### config.mk
export PLATFORM = ihp-sg13g2
export DESIGN_NAME = width_gearbox
export DESIGN_NICKNAME = d
export VERILOG_FILES = /design/src/rtl/width_gearbox.sv
export SDC_FILE = /design/constraint.sdc
export NUM_CORES = 1
export LEC_CHECK = 0
export ABC_CLOCK_PERIOD_IN_PS = 1610
export BUFFER_PORTS_ARGS = -buffer_cell sg13g2_buf_2
export CORE_ASPECT_RATIO = 1.5
export CORE_UTILIZATION = 55
export CTS_BUF_LIST = sg13g2_buf_4
export DETAILED_ROUTE_END_ITERATION = 10
export PLACE_DENSITY = 0.82
export SETUP_SLACK_MARGIN = 0.3
export SLEW_MARGIN = 20
export SYNTH_ARGS = -nofsm -noshare
export SYNTH_HDL_FRONTEND = slang
export SYNTH_SLANG_ARGS = --single-unit
### constraint.sdc
create_clock -name clk -period 1.61 [get_ports clk]
set_input_delay 0.2415 -clock clk [delete_from_list [all_inputs] [get_ports clk]]
set_output_delay 0.2415 -clock clk [all_outputs]
set_load 0.005 [all_outputs]
### src/rtl/width_gearbox.sv
// LSB-first bit-stream width converter: packs IN_W-bit input words into a
// bit buffer and emits OUT_W-bit output words, with valid/ready on both sides
// and an end-of-stream flush that zero-pads the final partial word.
module width_gearbox #(
    parameter  int IN_W  = 16,
    parameter  int OUT_W = 10,
    localparam int BUF_W = IN_W + OUT_W,
    localparam int CNT_W = $clog2(BUF_W + 1)
) (
    input  logic             clk,
    input  logic             rst,
    input  logic [IN_W-1:0]  in_data,
    input  logic             in_valid,
    output logic             in_ready,
    input  logic             flush,
    output logic [OUT_W-1:0] out_data,
    output logic             out_valid,
    input  logic             out_ready,
    output logic             out_last,
    output logic             flush_done,
    output logic [CNT_W-1:0] fill_level
);

    typedef enum logic {
        S_RUN,
        S_FLUSH
    } state_t;

    localparam logic [CNT_W-1:0] IN_CNT  = CNT_W'(IN_W);
    localparam logic [CNT_W-1:0] OUT_CNT = CNT_W'(OUT_W);
    // Room for one more input word; equals OUT_W, so count < OUT_W always
    // leaves the input side open and the block cannot deadlock.
    localparam logic [CNT_W-1:0] ACC_MAX = CNT_W'(BUF_W - IN_W);

    state_t           state_q, state_d;
    logic [BUF_W-1:0] bits_q, bits_d;
    logic [CNT_W-1:0] count_q, count_d, count_pop;
    logic             done_q, done_d;
    logic             accept, pop;

    // Handshake outputs, decoded from registered state and fill count only.
    always_comb begin
        in_ready  = 1'b0;
        out_valid = 1'b0;
        out_last  = 1'b0;
        case (state_q)
            S_RUN: begin
                in_ready  = (count_q <= ACC_MAX);
                out_valid = (count_q >= OUT_CNT);
            end
            S_FLUSH: begin
                out_valid = (count_q != '0);
                out_last  = (count_q != '0) && (count_q < OUT_CNT);
            end
            default: ;
        endcase
    end

    // Bits above count are kept zero at all times, so the padded final word
    // needs no masking: it is simply the low OUT_W bits of the buffer.
    assign out_data   = bits_q[OUT_W-1:0];
    assign flush_done = done_q;
    assign fill_level = count_q;

    // Next buffer contents, fill count and state from this cycle's transfers.
    always_comb begin
        state_d   = state_q;
        bits_d    = bits_q;
        count_pop = count_q;
        done_d    = 1'b0;
        accept    = in_valid && in_ready;
        pop       = out_valid && out_ready;

        if (pop) begin
            bits_d    = bits_q >> OUT_W;
            count_pop = (count_q >= OUT_CNT) ? (count_q - OUT_CNT) : '0;
        end

        count_d = count_pop;
        if (accept) begin
            // New word lands directly above the bits that survive any pop.
            bits_d  = bits_d | (BUF_W'(in_data) << count_pop);
            count_d = count_pop + IN_CNT;
        end

        case (state_q)
            S_RUN: begin
                if (flush) begin
                    state_d = S_FLUSH;
                end
            end
            S_FLUSH: begin
                // Buffer empty (on entry or after the last pop): finish.
                if (count_d == '0) begin
                    state_d = S_RUN;
                    done_d  = 1'b1;
                end
            end
            default: state_d = S_RUN;
        endcase
    end

    // State, buffer, fill count and completion pulse registers.
    always_ff @(posedge clk) begin
        if (rst) begin
            state_q <= S_RUN;
            bits_q  <= '0;
            count_q <= '0;
            done_q  <= 1'b0;
        end else begin
            state_q <= state_d;
            bits_q  <= bits_d;
            count_q <= count_d;
            done_q  <= done_d;
        end
    end

endmodule

== After elaboration in Yosys (flattened, before gate mapping) ==
Cells that the tools add are included.

* Output and inout port bits: 19
* Input bits: 21
* Bits in registers: 33
* Word-level logic and storage cells: 30

* Bitwise logic cells: 2
* Multiplexer cells: 12
* Shift operators: 1
* $add $sub $neg: 2
* Reductions and logical operators: 6
* Order comparisons: 3

{| class="wikitable"
|+ Operator list
! operator !! count
|-
| 26-bit two-way mux || 2
|-
| 26-bit OR || 1
|-
| 16-bit by 5-bit left shift with 26-bit output || 1
|-
| 5-bit two-way mux || 3
|-
| 5-bit adder (second input constant) || 1
|-
| 5-bit by 4-bit >= comparator with 1-bit output (second input constant) || 1
|-
| 5-bit by 4-bit <= comparator with 1-bit output (second input constant) || 1
|-
| 5-bit zero test || 1
|-
| 5-bit by 4-bit < comparator with 1-bit output (second input constant) || 1
|-
| 1-bit two-way mux || 5
|-
| 5-bit nonzero test || 1
|-
| 5-bit by 4-bit subtractor with 5-bit output (second input constant) || 1
|-
| 1-bit one-hot mux with 2 select lines || 2
|-
| 1-bit logical AND || 3
|-
| 2-bit OR reduction || 1
|-
| 1-bit NOT || 1
|}

== Depth between registers and ports, before layout ==
Gate-level depths: netlist of the first run.

* Depth in word-level cells: 9
* Mapped depth: 11
* Gate-level depth less buffers: 7

== Worst setup path before layout of the first run ==
No wires, ideal clock.

* Kind: flip-flop to flip-flop
* Start point: register count_q[1], in the netlist fill_level[1]
* End point: register bits_q[20]
* Path buffers: 4
* Library setup time: 126 ps
* Period minus slack after synthesis: 1510 ps
* Data required time: 1484 ps
* Slack: 100 ps
* Arrival time: 1384 ps
* Cell stages (with the launch flop): 10
* Path through: dfrbpq_1 > buf_2 > nor2b_1 > a221oi_1 > buf_1 > buf_2 > buf_2 > mux4_1 > a221oi_1 > a21oi_1

* Longest elaborated chain between the ends: 7
* Elaborated cells between the ends (all ways): 14
* Classes of those cells: add/sub: 1; order compare: 2; shift: 1; mux: 6; bitwise: 1; reduce/logical: 3

{| class="wikitable"
|+ RTL lines
! item !! RTL line !! source
|-
| from (decl) || 37 || <nowiki>logic [CNT_W-1:0] count_q, count_d, count_pop;</nowiki>
|-
| from (signal assigned) || 113 || <nowiki>count_q <= count_d;</nowiki>
|-
| 5-bit by 4-bit >= comparator with 1-bit output or 5-bit nonzero test (tied branches) || 49, 76, 52 ||
|-
| 1-bit one-hot mux with 2 select lines || 46 || <nowiki>case (state_q)</nowiki>
|-
| 1-bit logical AND || 72 || <nowiki>pop = out_valid && out_ready;</nowiki>
|-
| 5-bit two-way mux || 74 || <nowiki>if (pop) begin</nowiki>
|-
| 16-bit by 5-bit left shift with 26-bit output || 82 || <nowiki>bits_d = bits_d | (BUF_W'(in_data) << count_pop);</nowiki>
|-
| 26-bit OR || 82 ||
|-
| 26-bit two-way mux * || 80 || <nowiki>if (accept) begin</nowiki>
|-
| to (signal assigned) || 112 || <nowiki>bits_q <= bits_d;</nowiki>
|-
| to (decl) || 36 || <nowiki>logic [BUF_W-1:0] bits_q, bits_d;</nowiki>
|}

Mark *: on every way between the ends. The rest lies on a longest branch, timed or not.
A chain may end at the register's enable or synchronous reset.

== Final worst setup path of the first run ==
* Start point: register count_q[3], in the netlist fill_level[3]
* End point: register bits_q[9]

Same word-level chain as after synthesis.

==> impl_metrics.ini, run 1 <==
[pwr]
leakage_uw = 0.179
ir_drop_uv = 11200
total_power_uw = 2410
power_density_nw_per_um2 = 353

[critical_path]
slowest_delay_ns = 0.23
slowest_stage = mux4_1
critPathKind = register to register
cp-end-kind = register
worst-path-buf-inv = 3
crit_fanout = 7
cp_cell_sequence = a21o_1 -> a221oi_1 -> buf_8 -> buf_1 -> inv_4 -> mux4_1 -> mux2_1 -> a221oi_1 -> nor2_1
r2r_slack_ns = 0.005
crit_arrival_ns = 1.71
crit_top_cell = a221oi_1
start_kind = register
crit_family = compound AO/OA/AOI/OAI gates
required_ns = 1.72

[timing]
finalCritPeriodShare = 0.997
fin_skew_ns = 0.00551
report.final.hold_viol_count = 0
fmax_mhz = 623
finalCriticalPeriod_ns = 1.61
setup_violations = 0
tns_ns = 0
slew_violations = 0
max-slew-margin-rel = 0.898
drv_fanout = 0
worstMarginPinSlew_ns = 0.256
grt_setup_unrepaired = yes

[final_layout]
insertedDiodeCount = 0
layoutNonFillerInstCount = 493
syn_to_final_growth_pct = 35.1
multiInputGateArea_um2 = 3180
final_core_util = 0.774
seq_area_um2 = 1620
layout.cell_area.non_filler_um2 = 6830
num-fill-cells = 359
finalNetCount = 509
layout-drive-gt1-share = 0.252

[floorplanning]
n_tap_cell = 0
fp.dieW_um = 113
die_y_um = 152
initial_core_util = 0.573
die-area_um2 = 17300
rows = 30
core-area_um2 = 8820
ioPinCount = 40

[global_route]
grt_pass1_vias = 3040
grtUsageTotal = 0.108
grt_pass1_wl_um = 20500
grt_max_degree = 9
gr-total-overflow = 0
antenna_found_initial = 0

[logic_synthesis]
synth_top_area_frac = 0.320
synth.top_cells.by_area = dfrbpq_1 (32%), mux2_1 (12%), mux4_1 (8.3%)
netlist_top_cells_count = nor2_1 (39), dfrbpq_1 (33), mux2_1 (33)
syn_avg_cell_area_um2 = 15.1
synth_cell_types = 31
ys_ff_latch = 33
netlist_area_um2 = 5050
yosysMostFrequentCell = nor2_1
yosysTopAreaCell = dfrbpq_1
ys_seq_area_frac = 0.320
yosys_warnings = 1
synthCells = 335
yosys_most_used_dff = dfrbpq_1

[clocking]
cts-buffers-inserted = 9
htreeDepth = 3
cts_tree = built
cts_hold_buf = 0
clockRootBuffer = buf_4
clock_latency_ns = 0.22
cts.sinks = 33
clk_pin_slew_ns = 0.04
clockBufferDepth = 2

[min_path]
hp-class = input pin to register

[place]
gp_congestion = 0.521
io_buffers = 39
place_area_um2 = 5890
dpl.cell_count = 426
dpl.hpwl_um = 9770

[outcome]
status = finished clean

[route]
dr.pass1.iters = 5
num_vias = 3374
wire_per_inst_um = 28.8
drt_iter0_drc = 411
metal3_length_um = 5180
route.metal4.wl_um = 2420
vias_per_cell = 6.84
ant_nets = 0
wl_metal2_um = 6580
route.detailed.drc = 0
wirelength_um = 14200

[job]
maxCapViolCount = 0
timing repair:
| item | 4_1_cts | 5_1_grt |
|---|---|---|
| pin swaps | 16 | 28 |
| setup endpoints to repair | 29 | 31 |
| setup buffers | 29 | 22 |
| resized for setup | 21 | 40 |
path summary, 6_finish.rpt:
check / startpoint / to / depth (start not counted)
worst max register to register: fill_level[3] / bits_q[9] / 9
worst max-delay path: fill_level[3] / bits_q[9] / 9
worst min-delay path: rst / bits_q[6] / 2
worst min register to register: bits_q[17] / bits_q[17] / 2
metal layers:
layer   up-vias  GRT usage  part of all wire
Metal1     1536          -                 -
Metal2     1507      0.294              0.46
Metal4        2     0.0162              0.17
Metal3      329      0.140              0.37
Metal5        -          0          0.000071
registers in the layout, summed over array words and instances, names as in the netlist:
register and flops:
fill_level 5, flush_done 1, bits_q 26, state_q 1
through the flow:
stage | hold WS (ns) | setup WS [ns]
floorplan | 0.261 | 0.159
global route | 0.166 | -0.104
global placement | 0.278 | 0.00488
CTS | 0.169 | 0.0500
finish | 0.184 | 0.00466
detailed placement | 0.278 | -0.0220
kinds of logic (layout without fill, tap and decap cells):
| logic type | count (synthesis) | after routing | share of synthesized area |
|---|---|---|---|
| AOI/OAI and AO/OA | 79 | 79 | 0.176 |
| xor gates and xnor gates | 1 | 1 | 0.00287 |
| buffers and inverters | 44 | 170 | 0.0715 |
| DFF | 33 | 33 | 0.320 |
| muxes | 44 | 44 | 0.201 |
| other | 1 | 33 | 0.00144 |
| and+or+nand+nor | 133 | 133 | 0.227 |
power breakdown:
group | total (uW) | internal [uW] | switching, uW
clock | 433 | 218 | 215
sequential | 1210 | 1190 | 24.7
combinational | 765 | 399 | 366
area by class of cell:
class | count | share of cell area
clock buffer | 9 | 0.0191
clock inverter | 7 | 0.00558
inverter | 8 | 0.00744
multi-input combinational | 257 | 0.467
sequential | 33 | 0.238
tie | 33 | 0.0351
timing repair buffer | 146 | 0.228
layout by cell type (no fill, tap or decap), drive strengths merged, types with 15 or more instances in the layout:
cell and instances:
mux2 33, o21ai 17, nand2 24, and2 16, a221oi 21, tiehi 33, buf 155, nor2 40
a21oi 19, inv 15, dfrbpq 33
Power figures use the tool's default switching activity.
==> inputs of run 2 (changes only) <==
--- a/config.mk
+++ b/config.mk
@@ -11,7 +11,9 @@
 export CORE_UTILIZATION = 55
 export CTS_BUF_LIST = sg13g2_buf_4
 export DETAILED_ROUTE_END_ITERATION = 10
+export GPL_TIMING_DRIVEN = 0
 export PLACE_DENSITY = 0.82
+export REMOVE_ABC_BUFFERS = 1
 export SETUP_SLACK_MARGIN = 0.3
 export SLEW_MARGIN = 20
 export SYNTH_ARGS = -nofsm -noshare
==> run 2 against run 1 <==
Net effect: the flow now finishes with violations (setup timing); clock-buffer cell count unchanged; maximum frequency decreased by 18%; clock power increased by 0.9%; global-route usage increased by 0.92 points; register-to-register slack got worse by 0.36 ns; sequential power about the same; final area increased by 10%; power increased by 5.6%; first-iteration DRC count increased by 52%; utilization increased by 8.1 points; clock skew increased by 0.0059 ns.
==> impl_metrics.ini, run 2 (synthesized netlist as in run 1, its figures left out) <==
[route]
wirelength_um = 18700
route.metal4.wl_um = 4120
dr.pass1.iters = 5
vias_per_cell = 7.67
wl_metal2_um = 7840
drt_iter0_drc = 624
wire_per_inst_um = 37.6
num_vias = 3825
ant_nets = 0
metal3_length_um = 6710
route.detailed.drc = 0

[timing]
fin_skew_ns = 0.0114
report.final.hold_viol_count = 0
grt_setup_unrepaired = yes
finalCriticalPeriod_ns = 1.97
worstMarginPinSlew_ns = 0.350
setup_violations = 30
slew_violations = 0
drv_fanout = 0
setup_ws_ns = -0.359
fmax_mhz = 508
finalCritPeriodShare = 1.22
tns_ns = -6.65
max-slew-margin-rel = 0.861

[floorplanning]
die_y_um = 152
initial_core_util = 0.573
ioPinCount = 40
rows = 30
die-area_um2 = 17300
core-area_um2 = 8820
n_tap_cell = 0
fp.dieW_um = 113

[critical_path]
cp_cell_sequence = buf_8 -> buf_8 -> a21o_1 -> a221oi_1 -> buf_2 -> buf_2 -> buf_8 -> buf_16 -> mux2_1 -> mux2_2 -> a221oi_1 -> a21oi_1
reg2regPathDepth = 12
critPathKind = register to register
slowest_delay_ns = 0.24
startpoint = fill_level[4]
crit_arrival_ns = 2.06
start_kind = register
required_ns = 1.70
r2r_start = fill_level[4]
crit_fanout = 8
cp_num_cells = 12
crit_family = compound AO/OA/AOI/OAI gates
cp-end-kind = register
crit_top_cell = buf_8
worst-path-buf-inv = 6
slowest_stage = a221oi_1

[global_route]
grt_pass1_vias = 3153
antenna_found_initial = 0
grt_max_degree = 9
grtUsageTotal = 0.118
grt_pass1_wl_um = 22400
gr-total-overflow = 0

[clocking]
htreeDepth = 3
cts_hold_buf = 0
clockRootBuffer = buf_4
clockBufferDepth = 2
cts_tree = built
cts-buffers-inserted = 9
clk_pin_slew_ns = 0.04
clock_latency_ns = 0.23
cts.sinks = 33

[pwr]
power.switching_uw = 681
intPower_uw = 1870
combPwrFrac = 0.352
leakage_uw = 0.177
power_density_nw_per_um2 = 338
seqPwrFrac = 0.477
clkPwrFrac = 0.172
ir_drop_uv = 2670
p_sw_frac = 0.267

[final_layout]
insertedDiodeCount = 0
finalNetCount = 515
layout-drive-gt1-share = 0.303
largest_reg_flops = 26
num-fill-cells = 222
layout_commonest_cell = buf_2
top_register = bits_q
syn_to_final_growth_pct = 49.2
layout.cell_area.non_filler_um2 = 7540
final_core_util = 0.855
layout_common_cells = buf_2 (62), buf_1 (45), tiehi (33)

[place]
io_buffers = 39
place_area_um2 = 5620
gp_congestion = 0.503
dpl.hpwl_um = 9220

[min_path]
hp-class = input pin to register
holdPathStages = 3
min_from = flush

[job]
maxCapViolCount = 0

[outcome]
violations = setup timing
status = finished with violations
## run 2: cell count changes in the layout (fill, tap and decap cells not counted), moves of 2 or more
cell / previous run / this run
mux2_2: 2 / 4
buf_16: 2 / 14
nor3_1: 5 / 8
buf_2: 56 / 62
mux2_1: 31 / 29
buf_4: 15 / 9
nor3_2: 4 / 1
nand2_1: 22 / 16
buf_1: 65 / 45
nand2_2: 2 / 8
buf_8: 17 / 31
## run 2: metrics by stage
step | std cells | total power [uW] | worst slack, ns | hold WS (ns)
3_5_place_dp | 411 | 1760 | -0.871 | 0.276
5_1_grt | 499 | 2630 | -0.408 | 0.202
2_1_floorplan | 331 | 1600 | -1.56 | 0.261
3_3_place_gp | 370 | 1770 | -2.33 | 0.275
6_report | 499 | 2550 | -0.359 | 0.223
4_1_cts | 475 | 2300 | -0.142 | 0.186
## run 2: final timing paths
| kind | end | slack, ns |
|---|---|---|
| min reg2reg | bits_q[17] | 0.29 |
| max | bits_q[10] | -0.36 |
| min | state_q | 0.22 |
| max reg2reg | bits_q[10] | -0.36 |
## run 2: area by class of cell
type / count / area, um^2 / area share
Inverter: 8 / 72.6 / 0.00963
Tie cell: 33 / 240 / 0.0318
Multi-Input combinational cell: 257 / 3180 / 0.422
Timing Repair Buffer: 152 / 2260 / 0.299
Clock buffer: 9 / 131 / 0.0173
Clock inverter: 7 / 38.1 / 0.00506
Sequential cell: 33 / 1620 / 0.215
## run 2: what timing repair did
action                                  in CTS  in global routing
pin swaps                                   19                 37
setup buffers                               48                 24
endpoints found under the setup margin      32                 32
gates resized for setup                     94                 86
## run 2: worst register-to-register path, stage delays in order, from the launching register on
cell and delay (ns):
dfrbpq_2 0.20, buf_8 0.08, buf_8 0.08, a21o_1 0.10, a221oi_1 0.23, buf_2 0.17
buf_2 0.10, buf_8 0.08, buf_16 0.08, mux2_1 0.16, mux2_2 0.20, a221oi_1 0.24
a21oi_1 0.13
## run 2: per-layer routing
layer   GRT usage  share of wire
Metal5          0         0.0042
Metal4     0.0272           0.22
Metal3      0.150           0.36
Metal2      0.312           0.42
## run 2: power by group through the flow
stage          logic, uW  clock network, uW  registers (uW)
2_1_floorplan        379                  0            1230
3_3_place_gp         535                  0            1230
3_5_place_dp         541                  0            1220
4_1_cts              651                437            1210
5_1_grt              931                482            1220
6_report             896                437            1220
==> inputs of run 3 (changes only) <==
--- a/config.mk
+++ b/config.mk
@@ -12,7 +12,7 @@
 export CTS_BUF_LIST = sg13g2_buf_4
 export DETAILED_ROUTE_END_ITERATION = 10
 export GPL_TIMING_DRIVEN = 0
-export PLACE_DENSITY = 0.82
+export PLACE_DENSITY = 0.8
 export REMOVE_ABC_BUFFERS = 1
 export SETUP_SLACK_MARGIN = 0.3
 export SLEW_MARGIN = 20
==> run 3 against run 2 <==
Net effect: the run still ends with setup timing unresolved; utilization fell by 3.8 points; sequential power barely moved; die area did not move; register-to-register slack improved by 0.09 ns; critical path type unchanged; largest power group unchanged; clock power rose by 3%; maximum frequency rose by 4.8%; final cell count rose by 2.0%.
==> impl_metrics.ini, run 3 (synthesized netlist as in run 1, its figures left out) <==
[pwr]
intPower_uw = 1860
p_sw_frac = 0.267
leakage_uw = 0.168
seqPwrFrac = 0.478
power_density_nw_per_um2 = 353
clkPwrFrac = 0.177
power.switching_uw = 680
combPwrFrac = 0.345
ir_drop_uv = 5500

[critical_path]
r2r_slack_ns = -0.27
critPathKind = register to register
reg2regPathDepth = 15
cp-end-kind = register
r2r-end = bits_q[22]
crit_fanout = 7
start_kind = register
required_ns = 1.69
crit_arrival_ns = 1.96
r2r_start = fill_level[1]

[outcome]
status = finished with violations
violations = setup timing

[final_layout]
syn_to_final_growth_pct = 42.5
finalNetCount = 525
layout.cell_area.non_filler_um2 = 7200
layout_common_cells = buf_1 (67), buf_2 (63), tiehi (33)
largest_reg_flops = 26
final_core_util = 0.817
num-fill-cells = 313
layout-drive-gt1-share = 0.273
layoutNonFillerInstCount = 509
insertedDiodeCount = 0
layout_commonest_cell = buf_1
top_register = bits_q

[clocking]
htreeDepth = 3
cts_hold_buf = 0
clock_latency_ns = 0.23
clockBufferDepth = 2
clockRootBuffer = buf_4
cts_tree = built
cts-buffers-inserted = 9
cts.sinks = 33
clk_pin_slew_ns = 0.05

[timing]
setup_ws_ns = -0.269
report.final.hold_viol_count = 0
setup_violations = 23
finalCritPeriodShare = 1.17
max-slew-margin-rel = 0.871
fin_skew_ns = 0.00948
finalCriticalPeriod_ns = 1.88
worstMarginPinSlew_ns = 0.324
grt_setup_unrepaired = yes
fmax_mhz = 532
slew_violations = 0
drv_fanout = 0

[route]
vias_per_cell = 7.46
num_vias = 3796
ant_nets = 0
wire_per_inst_um = 34.8
route.detailed.drc = 0
dr.pass1.iters = 5
drt_iter0_drc = 618
wirelength_um = 17700

[global_route]
grt_max_degree = 9
grt_pass1_vias = 3260
antenna_found_initial = 0
grtUsageTotal = 0.119
grt_pass1_wl_um = 22700
gr-total-overflow = 0

[min_path]
min_from = flush
holdPathStages = 3
hold_path_end = state_q
hp-class = input pin to register

[floorplanning]
n_tap_cell = 0
ioPinCount = 40
core-area_um2 = 8820
rows = 30
die_y_um = 152
die-area_um2 = 17300
fp.dieW_um = 113
initial_core_util = 0.573

[place]
gp_congestion = 0.486
io_buffers = 39
place_area_um2 = 5630
dpl.cell_count = 412
dpl.hpwl_um = 9000

[job]
maxCapViolCount = 0
## run 3: worst max path at each step
stage             startpoint    endpoint  slack [ns]
6_report       fill_level[1]  bits_q[22]       -0.27
5_1_grt        fill_level[1]  bits_q[22]       -0.29
4_1_cts        fill_level[4]   bits_q[5]       -0.04
3_5_place_dp   fill_level[1]   bits_q[9]       -0.74
3_3_place_gp   fill_level[3]   bits_q[5]       -2.26
2_1_floorplan  fill_level[3]   bits_q[9]       -1.56
## run 3: power groups by stage
| stage | logic, uW | clock network [uW] | registers (uW) |
|---|---|---|---|
| 2_1_floorplan | 379 | 0 | 1230 |
| 3_5_place_dp | 538 | 0 | 1220 |
| 6_report | 879 | 450 | 1220 |
| 3_3_place_gp | 532 | 0 | 1230 |
| 5_1_grt | 922 | 494 | 1220 |
| 4_1_cts | 724 | 447 | 1210 |
## run 3: worst max-delay path: stages (launching register included)
cell	delay, ns
dfrbpq_2	0.21
buf_8	0.08
nor2_2	0.04
buf_1	0.08
buf_1	0.08
buf_1	0.07
buf_1	0.07
buf_1	0.08
buf_1	0.07
buf_1	0.08
buf_2	0.09
o21ai_1	0.13
and2_1	0.17
nor2b_1	0.17
a221oi_1	0.14
a221oi_1	0.18
## run 3: timing repair
item	CTS	global route
cloned	0	0
endpoints found under the setup margin	32	30
resized for setup	92	43
setup buffers	60	21
pin swaps	37	38
## run 3: area by class of cell
cell class,count,area (um^2),area share
Tie cell,33,240,0.0333
Inverter,8,50.8,0.00705
Clock buffer,9,131,0.0181
Sequential cell,33,1630,0.226
Timing Repair Buffer,162,1930,0.268
Clock inverter,7,38.1,0.00529
Multi-Input combinational cell,257,3180,0.442
## run 3: through the flow
stage	hold slack [ns]	total power, uW	TNS [ns]	setup WS (ns)
2_1_floorplan	0.261	1600	-35.54	-1.56
4_1_cts	0.182	2380	-0.199	-0.0423
5_1_grt	0.228	2630	-3.98	-0.287
3_5_place_dp	0.277	1760	-13.58	-0.739
3_3_place_gp	0.276	1760	-53.57	-2.26
6_report	0.241	2540	-2.31	-0.269
## run 3: per-layer routing
| layer | routed length (um) | vias up | GRT usage |
|---|---|---|---|
| Metal4 | 3640 | 28 | 0.0210 |
| Metal5 | 121 | - | 0 |
| Metal1 | - | 1565 | - |
| Metal2 | 7580 | 1733 | 0.321 |
| Metal3 | 6360 | 470 | 0.154 |
